File: src/rtl/l2_control.sv
// l2_control: L2 cache controller sequencer. Handles hits, dirty-victim
// writeback, line fill and the refetch lookup, and keeps hit/miss counters
// plus a sticky protocol error flag.
//
// Handshakes: mem_read/mem_write are level requests that are held until the
// one-cycle mem_resp. pmem_read/pmem_write are held until the one-cycle
// pmem_resp. A request that drops before completion is abandoned without a
// mem_resp. Any memory transaction already in flight still finishes first.
module l2_control (
  input  logic        clk,
  input  logic        rst_n,
  input  logic        mem_read,
  input  logic        mem_write,
  input  logic [3:0]  hit,
  input  logic [1:0]  lru_way,
  input  logic        victim_dirty,
  input  logic        pmem_resp,
  output logic        mem_resp,
  output logic        pmem_read,
  output logic        pmem_write,
  output logic        arr_read,
  output logic        lru_load,
  output logic        lru_read,
  output logic [3:0]  lru_hit,
  output logic [3:0]  data_load,
  output logic        valid_set,
  output logic        dirty_set,
  output logic        dirty_clr,
  output logic        wb_sel,
  output logic        fill_sel,
  output logic [1:0]  way_sel,
  output logic [15:0] hit_cnt,
  output logic [15:0] miss_cnt,
  output logic        err
);

  typedef enum logic [2:0] {
    IDLE      = 3'd0,
    LOOKUP    = 3'd1,
    WRITEBACK = 3'd2,
    FILL      = 3'd3,
    REFETCH   = 3'd4
  } state_t;

  state_t      state_q, state_d;
  logic [1:0]  victim_q, victim_d;
  logic        refill_q, refill_d;
  logic [15:0] hit_cnt_q, hit_cnt_d;
  logic [15:0] miss_cnt_q, miss_cnt_d;
  logic        err_q, err_d;

  logic        req;
  logic        req_wr;
  logic        any_hit;
  logic        multi_hit;
  logic [3:0]  hit_oh;
  logic [1:0]  hit_way;
  logic [3:0]  victim_oh;

  // A simultaneous read and write is serviced as a read.
  assign req       = mem_read | mem_write;
  assign req_wr    = mem_write & ~mem_read;
  assign any_hit   = |hit;
  assign multi_hit = any_hit & ((hit & (hit - 4'd1)) != 4'd0);
  assign victim_oh = 4'b0001 << victim_q;

  // Priority-encode the hit vector so a multi-way hit resolves to the lowest way.
  always_comb begin
    hit_way = 2'd0;
    hit_oh  = 4'b0000;
    if (hit[0]) begin
      hit_way = 2'd0;
      hit_oh  = 4'b0001;
    end else if (hit[1]) begin
      hit_way = 2'd1;
      hit_oh  = 4'b0010;
    end else if (hit[2]) begin
      hit_way = 2'd2;
      hit_oh  = 4'b0100;
    end else if (hit[3]) begin
      hit_way = 2'd3;
      hit_oh  = 4'b1000;
    end
  end

  // State, victim, refill flag, counters and error flag registers.
  always_ff @(posedge clk or negedge rst_n) begin
    if (!rst_n) begin
      state_q    <= IDLE;
      victim_q   <= 2'd0;
      refill_q   <= 1'b0;
      hit_cnt_q  <= 16'd0;
      miss_cnt_q <= 16'd0;
      err_q      <= 1'b0;
    end else begin
      state_q    <= state_d;
      victim_q   <= victim_d;
      refill_q   <= refill_d;
      hit_cnt_q  <= hit_cnt_d;
      miss_cnt_q <= miss_cnt_d;
      err_q      <= err_d;
    end
  end

  // Next-state, bookkeeping and combinational outputs. Holding rst_n low
  // forces every strobe to zero even though the state already reads IDLE.
  always_comb begin
    state_d    = state_q;
    victim_d   = victim_q;
    refill_d   = refill_q;
    hit_cnt_d  = hit_cnt_q;
    miss_cnt_d = miss_cnt_q;
    err_d      = err_q | (mem_read & mem_write);

    mem_resp   = 1'b0;
    pmem_read  = 1'b0;
    pmem_write = 1'b0;
    arr_read   = 1'b0;
    lru_load   = 1'b0;
    lru_read   = 1'b0;
    lru_hit    = 4'b0000;
    data_load  = 4'b0000;
    valid_set  = 1'b0;
    dirty_set  = 1'b0;
    dirty_clr  = 1'b0;
    wb_sel     = 1'b0;
    fill_sel   = 1'b0;
    way_sel    = 2'd0;

    if (rst_n) begin
      case (state_q)
        IDLE: begin
          if (req) begin
            arr_read = 1'b1;
            lru_read = 1'b1;
            state_d  = LOOKUP;
          end
        end

        LOOKUP: begin
          refill_d = 1'b0;
          if (!req) begin
            state_d = IDLE;
          end else if (any_hit) begin
            mem_resp = 1'b1;
            way_sel  = hit_way;
            lru_read = 1'b1;
            lru_load = 1'b1;
            lru_hit  = hit_oh;
            if (req_wr) begin
              data_load = hit_oh;
              dirty_set = 1'b1;
            end
            if (multi_hit) err_d = 1'b1;
            if (!refill_q && hit_cnt_q != 16'hFFFF) hit_cnt_d = hit_cnt_q + 16'd1;
            state_d = IDLE;
          end else begin
            victim_d = lru_way;
            if (refill_q) err_d = 1'b1;
            if (!refill_q && miss_cnt_q != 16'hFFFF) miss_cnt_d = miss_cnt_q + 16'd1;
            state_d = victim_dirty ? WRITEBACK : FILL;
          end
        end

        WRITEBACK: begin
          pmem_write = 1'b1;
          wb_sel     = 1'b1;
          way_sel    = victim_q;
          if (pmem_resp) state_d = req ? FILL : IDLE;
        end

        FILL: begin
          pmem_read = 1'b1;
          way_sel   = victim_q;
          if (pmem_resp) begin
            data_load = victim_oh;
            fill_sel  = 1'b1;
            valid_set = 1'b1;
            dirty_clr = 1'b1;
            state_d   = req ? REFETCH : IDLE;
          end
        end

        REFETCH: begin
          arr_read = 1'b1;
          lru_read = 1'b1;
          refill_d = 1'b1;
          state_d  = LOOKUP;
        end

        default: state_d = IDLE;
      endcase
    end
  end

  assign hit_cnt  = hit_cnt_q;
  assign miss_cnt = miss_cnt_q;
  assign err      = err_q;

endmodule

File: config.mk
export PLATFORM = asap7
export DESIGN_NAME = l2_control
export DESIGN_NICKNAME = d
export VERILOG_FILES = /design/src/rtl/l2_control.sv
export SDC_FILE = /design/constraint.sdc
export NUM_CORES = 1
export LEC_CHECK = 0
export CAP_MARGIN = 20
export CORE_MARGIN = 1
export CORE_UTILIZATION = 60
export CORNER = WC
export CTS_BUF_LIST = BUFx4_ASAP7_75t_R
export CTS_CLUSTER_SIZE = 20
export DETAILED_ROUTE_END_ITERATION = 6
export DONT_BUFFER_PORTS = 1
export PLACE_DENSITY = 0.83
export RECOVER_POWER = 100
export SLEW_MARGIN = 20
export SYNTH_ARGS = -nofsm -noshare
export SYNTH_HDL_FRONTEND = slang
export SYNTH_SLANG_ARGS = --single-unit
File: constraint.sdc
# times in ps, capacitances in fF
create_clock -name clk -period 570 [get_ports clk]
set_clock_uncertainty 15 [all_clocks]
set_input_delay 171 -clock clk [delete_from_list [all_inputs] [get_ports clk]]
set_output_delay 171 -clock clk [all_outputs]
set_load 5 [all_outputs]
After elaboration in Yosys (flattened, before gate mapping)

Cells that the tools add are included.

$add $sub $neg: 3
Equal/unequal tests: 9
Shifts and indexed selects: 1
Muxes and demuxes: 59
Bitwise gates (word level): 8
Reductions and logical operators: 13

Operator list:

| cell                  | count |
|---|---|
| $mux 4                | 13 |
| $add 16x1->16 const B | 2 |
| $ne 16x16->1 const B  | 2 |
| $mux 1                | 26 |
| $mux 2                | 10 |
| $pmux 3 s5            | 1 |
| $mux 3                | 4 |
| $reduce_and 5->1      | 2 |
| $pmux 4 s2            | 1 |
| $reduce_and 4->1      | 2 |
| $eq 3x2->1 const B    | 2 |
| $ne 2x2->1 const B    | 3 |
| $and 4x4->4           | 1 |
| $pmux 1 s2            | 2 |
| $pmux 2 s2            | 1 |
| $reduce_bool 4->1     | 1 |
| $reduce_or 4->1       | 1 |
| $shl 1x2->4 const A   | 1 |
| $sub 4x1->4 const B   | 1 |
| $and 1x1->1           | 3 |
| $eq 3x1->1 const B    | 1 |
| $eq 3x3->1 const B    | 1 |
| $logic_not 3->1       | 1 |
| $pmux 1 s3            | 1 |
| 7 further kinds       | 10 |

Register bits after elaboration: 39
Input port bits: 12
Output and inout port bits: 54
Logic and storage cells: 99

Logic depth before layout (Yosys ltp)

Gate-level depths: netlist (run 1).

Depth after elaboration: 9
Depth in mapped cells: 7

Worst setup path after synthesis (run 1)

No wires, ideal clock.

Path kind: input-to-output
From: input port hit[1]
To: output port lru_read
Data arrival time: 400.9 ps
Required time: 384.0 ps
Slack: -16.9 ps
Cell stages on the path: 5
Path through: BUFx6f -> OR4x2 -> AND4x2 -> BUFx3 -> OR2x2

Word-level cells in the longest chain between the ends: 5

RTL lines:

| element            | line | text |
|---|---|---|
| start: declaration | 14   | `input logic [3:0] hit,` |
| $reduce_or 4->1    | 63   | `assign any_hit = \|hit;` |
| $mux 1             | 144  | `end else if (any_hit) begin` |
| $mux 1             | 142  | `if (!req) begin` |
| $pmux 1 s3         | 131  | `case (state_q)` |
| $mux 1             | 130  | `if (rst_n) begin` |
| end: declaration   | 23   | `output logic lru_read,` |

Every way passes these cells.

Final worst setup path (run 1)

From: register state_q[0]
To: output port data_load[1]

Word-level cells in the longest chain between the ends: 3
Elaborated cells on any way between the ends: 4
Classes of those cells: eq/ne (2); mux (2)

RTL lines:

| element                                  | line | text |
|---|---|---|
| start: declaration                       | 45   | `state_t state_q, state_d;` |
| start signal: assignment                 | 96   | `state_q <= state_d;` |
| $eq 3x2->1 or $eq 3x1->1 (tied branches) | 131  |  |
| $pmux 4 s2 (*)                           | 131  |  |
| $mux 4 (*)                               | 130  |  |
| end: declaration                         | 25   | `output logic [3:0] data_load,` |

Every way passes the cells marked *; elsewhere a longest branch is shown, timed or not.

==> results.json, run 1 <==
{
  "synthCells": 257,
  "final_cell_mix": "48 x INVx1, 39 x DFFASRHQNx1, 39 x TIEHIx1",
  "grt_pass1_vias": 2256,
  "initial_core_util_pct": 61.7,
  "dieArea_sq_um": 94.0,
  "io_buffers": 0,
  "root_buffer": "BUFx4",
  "timing.slew.headroom_pct": 62.1,
  "fin_tns_setup_ps": -232,
  "p_total_uw": 203,
  "synth_fa_ha_area_share_pct": 0,
  "route.m3.wl_microns": 329,
  "min_path_type": "in2async",
  "ys_seq_area_share_pct": 41.6,
  "crit_path_end_kind": "output port",
  "cts.sinks": 39,
  "cp_data_arrival_time_ps": 421,
  "dp_hpwl_microns": 494,
  "wl_m4_microns": 72,
  "synth-simple-area-share_pct": 26.8,
  "crit_family": "simple AND/OR/NAND/NOR gates",
  "postLayoutCoreUtil_pct": 69.9,
  "setup_ws_ps": -36.6,
  "post_drt_via_cell_ratio": 6.95,
  "wl_m2_microns": 210,
  "status": "complete, but fails checks",
  "drive_gt1_share_pct": 27.7,
  "grt_max_degree": 57,
  "routed_wl_microns": 647,
  "critPathSlowestCell": "DFFASRHQNx1",
  "rows": 28,
  "dieHeight_microns": 9.69,
  "synth_area_per_cell_sq_um": 0.138,
  "synth_compound_area_share_pct": 11.3,
  "critPathMaxStageDelay_ps": 106,
  "cp.required_ps": 384,
  "p_per_area_nw_per_um2": 5050,
  "die_w_microns": 9.69,
  "grt_usage_pct": 8.45,
  "ir_worst_vdd_v": 0.00125,
  "diodes": 0,
  "timing.max_cap.violations": 0,
  "fmax_ghz": 1.65,
  "ctsHtreeMaxLevel": 2,
  "vias": 2495,
  "crit_top_cell": "AND3x1",
  "cp_max_fo": 3,
  "wire_per_inst_microns": 1.80,
  "num_io_pins": 66,
  "power_leakage_uw": 0.419,
  "grt_first_pass_wirelength_microns": 1060,
  "min_period_ps": 607,
  "maxSlewViolCount": 0,
  "drtIter0Drc": 106,
  "yosys_warnings": 1,
  "period_share_pct": 106,
  "ys_async_sr_fraction_pct": 100,
  "crit_path_start": "state_q[0]",
  "detail-route-antenna-nets": 0,
  "setup_violations": 14,
  "synth_comb_area_leader": "simple AND/OR/NAND/NOR gates",
  "final_hold_viol_count": 0,
  "areaGrowthSynthToFinish_pct": 13.3,
  "coreArea_sq_um": 57.6,
  "cts_tree": "built",
  "grt_overflow": 0,
  "clockBufferDepth": 2,
  "dp_cells": 347,
  "fin_nets": 314,
  "detail_route.first_pass.iterations": 4,
  "numCtsBuffers": 5,
  "path_cells": "INVx1 > AND3x1 > AND3x1 > AO33x2 > AND4x2",
  "syn-cell-area_sq_um": 35.5,
  "path_class": "reg2out",
  "drcViolationCount": 0,
  "path_buf_inv": 1,
  "rsz0062_at_grt": "true",
  "violations": "setup timing",
  "ys.flop_type": "DFFASRHQNx1",
  "hold_ws_ps": 36.0,
  "yosys_register_bits": 39,
  "worst_pin_slew_ps": 121,
  "reg2reg_from": "state_q[2]",
  "clock_latency_ps": 81,
  "yosysUniqueCellTypes": 35,
  "critPathLaunchType": "flip-flop",
  "routabilityCongestion": 0.543,
  "path_clk_slew_ps": 37,
  "layoutNonFillerInstCount": 359,
  "synthXorXnorAreaFrac_pct": 10.6,
  "final_common_cell": "INVx1"
}
## per-layer routing
layer  up-vias  part of all wire (%)  track usage (%)
M1         911                     -                -
M2        1320                    32             18.0
M3         207                    51             18.0
M4          57                    11             2.66
M5           0                   5.4             2.42
M6           0                     0                0
M7           -                     0                0
## where the power goes
group,switching [uW],total [uW],internal (uW),leakage (uW)
Clock,22.4,36.7,14.3,0.0118
Combinational,55.1,92.7,37.2,0.313
Sequential,11.1,73.7,62.6,0.0947
Total,88.6,203,114,0.419
## worst paths after layout
| path | to | slack, ps | cells past startpoint |
|---|---|---|---|
| setup / recovery | data_load[1] | -37 | 5 |
| hold reg to reg | miss_cnt[15] | 72 | 1 |
| hold / removal | hit_cnt[8] | 36 | 0 |
| setup reg to reg | miss_cnt[3] | 55 | 6 |
| max in group asynchronous | victim_q[1] | 479 | 0 |
| min in group clk | miss_cnt[15] | 72 | 1 |
## cell usage after synthesis, types with 4 or more instances
cell type / instances / share of area (%)
XNOR2x1: 6 / 3.0
INVx1: 48 / 5.9
OR4x1: 11 / 3.2
OR5x1: 7 / 2.3
DFFASRHQNx1: 39 / 42
NOR2x1: 9 / 2.2
AO21x1: 8 / 2.0
OA21x2: 7 / 2.0
AND3x1: 17 / 4.2
AND5x1: 4 / 1.3
BUFx2: 11 / 2.3
AND2x2: 12 / 3.0
AND4x1: 5 / 1.4
XNOR2x2: 17 / 7.7
AO33x2: 4 / 1.6
NAND2x1: 7 / 1.7
OR2x2: 6 / 1.5
OR3x1: 10 / 2.5
## through the flow
stage | worst slack, ps | cell area, sq um
after floorplan | -5.27 | 37.4
final | -36.6 | 40.2
after CTS | -35.0 | 40.1
after global routing | -44.4 | 40.2
after global placement | 18.6 | 38.4
after detailed placement | 15.6 | 38.4
## what timing repair did
item | in CTS | in global routing
setup buffers | 3 | 1
hold buffers | 0 | 0
pin swaps | 9 | 2
gates cloned | 0 | 0
resized for setup | 20 | 4
hold endpoints to repair | 0 | 0
setup endpoints to repair | 16 | 14
## flip-flops by register name, summed over array words and instances, names as in the netlist
name / cells
state_q: 3
victim_q: 2
miss_cnt: 16
hit_cnt: 16
refill_q: 1
err: 1
## logic make-up (layout without fill, tap and decap cells)
group | Yosys count | after routing
AO/OA/AOI/OAI | 34 | 34
XOR/XNOR | 23 | 23
buffers and inverters | 63 | 71
flip-flops | 39 | 39
other | 1 | 39
AND/OR/NAND/NOR | 97 | 97
## layout make-up
type                    instances  area (sq um)
repair buffers                 15          1.28
fillers                       329          17.3
clock buffers                   5         0.510
inverters                      48          2.10
multi-input cells             154          18.0
flip-flops and latches         39          14.8
well taps                      56          1.63
tie cells                      39          1.71
clock inverters                 3         0.233
(Power assumes the default switching activity.)
==> inputs of run 2 (changes only) <==
ABC_AREA = 1   (was unset)
ABC_CLOCK_PERIOD_IN_PS = 570   (was unset)
TNS_END_PERCENT = 20   (was unset)
==> run 2 against run 1 <==
Compared with the run above:
- the run still ends with setup timing unresolved
- register-to-register slack got worse by 13 ps
- power rose by 21%
- combinational power is 46% higher
- fmax increased by 1.6%
- design area increased by 20%
- utilization grew 1.9 points
- clock-buffer cell count increased by 1
- synthesized cell count is 23% higher
- global-route usage is 0.17 points higher
- setup slack gained 9.5 ps
==> results.json, run 2 <==
{
  "diodes": 0,
  "grt_overflow": 0,
  "rows": 30,
  "drtIter0Drc": 65,
  "clock_latency_ps": 80,
  "initial_core_util_pct": 62.7,
  "root_buffer": "BUFx4",
  "coreArea_sq_um": 67.4,
  "reg2reg_from": "state_q[1]",
  "synthCells": 317,
  "fmax_ghz": 1.67,
  "final_cell_mix": "42 x INVx1, 39 x DFFASRHQNx1, 39 x TIEHIx1",
  "yosys_warnings": 1,
  "cts.hold.buffers_added": 0,
  "routed_wl_microns": 749,
  "ys_async_sr_fraction_pct": 100,
  "setup_ws_ps": -27.1,
  "drive_gt1_share_pct": 30.4,
  "cp_data_arrival_time_ps": 411,
  "cts.sinks": 39,
  "grt_max_degree": 50,
  "fin_tns_setup_ps": -134,
  "vias": 2827,
  "cts_tree": "built",
  "cp_max_fo": 5,
  "synth_area_leader_cell": "DFFASRHQNx1",
  "areaGrowthSynthToFinish_pct": 14.6,
  "detail_route.first_pass.iterations": 5,
  "maxSlewViolCount": 0,
  "post_drt_via_cell_ratio": 6.50,
  "path_clk_slew_ps": 34,
  "n_fill_cell": 367,
  "io_buffers": 0,
  "worst_pin_slew_ps": 138,
  "reg2reg_setup_slack_ps": 42,
  "power_leakage_uw": 0.525,
  "wl_m2_microns": 254,
  "crit_path_start": "state_q[1]",
  "die_w_microns": 10.4,
  "ctsHtreeMaxLevel": 2,
  "grt_pass1_vias": 2683,
  "wl_m4_microns": 88,
  "yosysUniqueCellTypes": 33,
  "ys_seq_area_share_pct": 35.0,
  "route.m3.wl_microns": 379,
  "yosys-top-cells-area": "DFFASRHQNx1 35%, OAI21x1 8.8%, NOR2x1 7.7%",
  "yosys_register_bits": 39,
  "clockBufferDepth": 2,
  "setup_violations": 9,
  "dp_hpwl_microns": 575,
  "grt_usage_pct": 8.62,
  "min_path_type": "in2async",
  "num_io_pins": 66,
  "syn-cell-area_sq_um": 42.2,
  "dieHeight_microns": 10.4,
  "final_common_cell": "INVx1",
  "period_share_pct": 105,
  "synth_area_per_cell_sq_um": 0.133,
  "synthMostInstantiatedCell": "INVx1",
  "cp.required_ps": 384,
  "min_period_ps": 597,
  "timing.slew.headroom_pct": 57.0,
  "detail-route-antenna-nets": 0,
  "critPathLaunchType": "flip-flop",
  "path_class": "reg2out",
  "numCtsBuffers": 5,
  "routabilityCongestion": 0.541,
  "p_per_area_nw_per_um2": 5080,
  "postLayoutCoreUtil_pct": 71.8,
  "r2r.worst_path.cells": 10,
  "grt_first_pass_wirelength_microns": 1220,
  "ir_worst_vdd_v": 0.00178,
  "dieArea_sq_um": 108,
  "yosys-top-cells-count": "45 x INVx1, 39 x DFFASRHQNx1, 37 x NOR2x1",
  "violations": "setup timing",
  "rsz0062_at_grt": "true",
  "final_hold_viol_count": 0,
  "drcViolationCount": 0,
  "wire_per_inst_microns": 1.72,
  "dp_slack_ps": 11.6,
  "yosysTopAreaCellShare_pct": 35.0,
  "p_total_uw": 246,
  "crit_path_end_kind": "output port",
  "status": "complete, but fails checks",
  "timing.max_cap.violations": 0,
  "fin_nets": 387,
  "ys.flop_type": "DFFASRHQNx1"
}
## run 2: cell types whose count changed after synthesis, sizes merged, moves of 8 or more
cell / before / now
NAND2: 7 / 26
NOR2: 10 / 44
OR5: 8 / 0
XNOR2: 23 / 2
INV: 48 / 59
OAI21: 3 / 32
XOR2: 0 / 20
OR4: 13 / 0
## run 2: layout make-up
cell class,count,area [sq um],share of cell area [%]
Timing Repair Buffer,24,2.22,4.58
Multi-Input combinational cell,207,24.3,50.3
Clock buffer,6,0.612,1.27
Tie cell,39,1.71,3.53
Sequential cell,39,14.8,30.6
Inverter,59,2.92,6.03
Clock inverter,1,0.0729,0.151
Tap cell,60,1.75,3.62
## run 2: path summary, 6_finish.rpt
kind                                end
max in group asynchronous    hit_cnt[6]
min reg2reg                miss_cnt[15]
max                        data_load[0]
min in group clk           miss_cnt[15]
min                         victim_q[0]
max reg2reg                  hit_cnt[6]
## run 2: per-stage QoR
stage                     hold WS, ps  std cells  cell area, sq um
after CTS                        37.5        431              47.3
after global placement           65.3        415              45.4
after floorplan                  62.5        355              43.9
after detailed placement         68.4        415              45.4
final                            38.5        435              48.4
after global routing             35.2        435              48.4
## run 2: critical path, cell delays in order (launching register included)
cell	delay (ps)
DFFASRHQNx1	119
BUFx3	45
AND3x4	37
AND3x4	48
AND2x4	30
OA21x2	49
## run 2: logic make-up after synthesis
| logic type | synth area share [%] |
|---|---|
| and+or+nand+nor | 29.7 |
| AOI/OAI and AO/OA | 17.4 |
| buffers and inverters | 9.40 |
| DFF | 35.0 |
| xor gates and xnor gates | 8.36 |
| other | 0.104 |
## run 2: power by group
part | internal [uW] | total [uW] | switching [uW]
Sequential | 61.9 | 75.3 | 13.3
Combinational | 53.3 | 135 | 81.0
Clock | 15.4 | 35.4 | 20.0
## run 2: metal layers
layer	part of all wire (%)	vias to the layer above	GRT usage [%]
M1	-	1063	-
M2	34	1530	17.7
M3	51	196	18.0
M4	12	38	3.68
M5	3.7	0	2.51
M6	0	0	0
M7	0	-	0
## run 2: what timing repair did
action | in CTS | in global routing
resized for setup | 17 | 13
endpoints found under the setup margin | 19 | 21
setup buffers | 9 | 4
pin swaps | 9 | 8
==> inputs of run 3 (changes only) <==
SETUP_SLACK_MARGIN = 10.0   (was unset)
SLEW_MARGIN = unset   (was 20)
==> run 3 against run 2 <==
Compared with the run above:
- the flow still finishes with violations (setup timing)
- sequential cell count unchanged
- fmax is 0.27% lower
- die area unchanged
- worst hold slack improved by 0.074 ps
==> results.json, run 3 (same netlist as run 2, synthesis figures left out) <==
{
  "status": "complete, but fails checks",
  "violations": "setup timing",
  "grt_pass1_vias": 2700,
  "final_design_area_no_fill_sq_um": 47.9,
  "final_common_cell": "INVx1",
  "routabilityCongestion": 0.541,
  "cp.required_ps": 384,
  "timing.max_cap.violations": 0,
  "crit_top_cell": "AND3x4",
  "grt_first_pass_wirelength_microns": 1230,
  "dp_slack_ps": 11.6,
  "final_cell_mix": "42 x INVx1, 39 x DFFASRHQNx1, 39 x TIEHIx1",
  "setup_ws_ps": -28.7,
  "dpl_cell_area_sq_um": 45.4,
  "setup_violations": 7,
  "fmax_ghz": 1.67,
  "wire_per_inst_microns": 1.71,
  "critPathSlowestCell": "DFFASRHQNx1",
  "diodes": 0,
  "post_drt_via_cell_ratio": 6.39,
  "dieArea_sq_um": 108,
  "crit_path_end_kind": "output port",
  "critPathLaunchType": "flip-flop",
  "p_per_area_nw_per_um2": 5030,
  "path_buf_inv": 1,
  "crit_path_start": "state_q[1]",
  "rows": 30,
  "endpoint": "data_load[0]",
  "io_buffers": 0,
  "coreArea_sq_um": 67.4,
  "reg2reg_from": "state_q[2]",
  "n_fill_cell": 374,
  "detail-route-antenna-nets": 0,
  "crit_cells": 5,
  "die_w_microns": 10.4,
  "period_share_pct": 105,
  "fin_nets": 385,
  "grt_overflow": 0,
  "areaGrowthSynthToFinish_pct": 13.6,
  "worst_r2r_endpoint": "hit_cnt[6]",
  "reg2reg_setup_slack_ps": 57,
  "vias": 2768,
  "dieHeight_microns": 10.4,
  "numCtsBuffers": 5,
  "cts_tree": "built",
  "cp_data_arrival_time_ps": 413,
  "maxSlewViolCount": 0,
  "ir_worst_vdd_v": 0.00174,
  "detail_route.first_pass.iterations": 5,
  "ctsHtreeMaxLevel": 2,
  "grt_max_degree": 50,
  "timing.slew.headroom_pct": 57.0,
  "worst_pin_slew_ps": 137,
  "grt_usage_pct": 8.67,
  "initial_core_util_pct": 62.7,
  "drtIter0Drc": 66,
  "critPathMaxStageDelay_ps": 118,
  "crit_family": "simple AND/OR/NAND/NOR gates",
  "path_class": "reg2out",
  "cts.sinks": 39,
  "cp_max_fo": 5,
  "drive_gt1_share_pct": 30.3,
  "min_period_ps": 599,
  "routed_wl_microns": 742,
  "path_cells": "BUFx3 > AND3x4 > AND3x4 > AND2x4 > OA21x2",
  "min_path_type": "in2async",
  "clock_latency_ps": 80,
  "power_leakage_uw": 0.511,
  "dp_hpwl_microns": 575,
  "root_buffer": "BUFx4",
  "num_io_pins": 66,
  "path_clk_slew_ps": 34,
  "p_total_uw": 241,
  "clockBufferDepth": 2,
  "rsz0062_at_grt": "true",
  "final_hold_viol_count": 0,
  "r2r.worst_path.cells": 11,
  "drcViolationCount": 0
}
[run 3: cell count changes in the layout (fill, tap and decap cells not counted), sizes merged]
cell / before / now
BUF: 30 / 28
[run 3: routing by layer]
layer | up-vias | track usage, % | wire [microns]
M1 | 1059 | - | -
M2 | 1496 | 17.8 | 248
M3 | 175 | 17.9 | 369
M4 | 38 | 3.68 | 91
M5 | 0 | 2.75 | 32
M6 | 0 | 0 | 0
M7 | - | 0 | 0
[run 3: timing repair]
item                       CTS  global route
hold buffers                 0             0
setup endpoints to repair   19            21
setup buffers                9             2
gates resized for setup     18             9
cloned                       0             0
pin swaps                   10             7
[run 3: worst min-delay path by stage]
stage               slack (ps)      endpoint         start
floorplan                   62  miss_cnt[15]  miss_cnt[15]
global placement            65  miss_cnt[15]  miss_cnt[15]
detailed placement          68  miss_cnt[15]  miss_cnt[15]
CTS                         37   victim_q[0]         rst_n
global route                35  miss_cnt[12]         rst_n
finish                      39   victim_q[1]         rst_n
[run 3: cell type report]
cell class / instances / area, sq um / area share [%]
multi-input combinational: 207 / 24.2 / 50.5
clock inverter: 1 / 0.0729 / 0.152
sequential: 39 / 14.8 / 30.8
timing repair buffer: 22 / 1.92 / 4.01
tap: 60 / 1.75 / 3.65
tie: 39 / 1.71 / 3.56
inverter: 59 / 2.90 / 6.05
clock buffer: 6 / 0.612 / 1.28
[run 3: through the flow]
| step | hold slack (ps) | util, % | setup TNS [ps] | cells |
|---|---|---|---|---|
| 2_1_floorplan | 62.5 | - | -32.2 | 355 |
| 3_3_place_gp | 65.3 | 67.4 | 0 | 415 |
| 3_5_place_dp | 68.4 | 67.4 | 0 | 415 |
| 4_1_cts | 37.5 | 70.2 | -225 | 431 |
| 5_1_grt | 34.7 | 71.2 | -251 | 433 |
| 6_report | 38.6 | 71.2 | -133 | 433 |
[run 3: power by group]
part	total (uW)	internal [uW]	switching, uW	leakage (uW)
Combinational	131	50.2	80.1	0.418
Sequential	75.2	61.9	13.1	0.0814
Clock	35.4	15.4	19.9	0.0110
Total	241	128	113	0.511
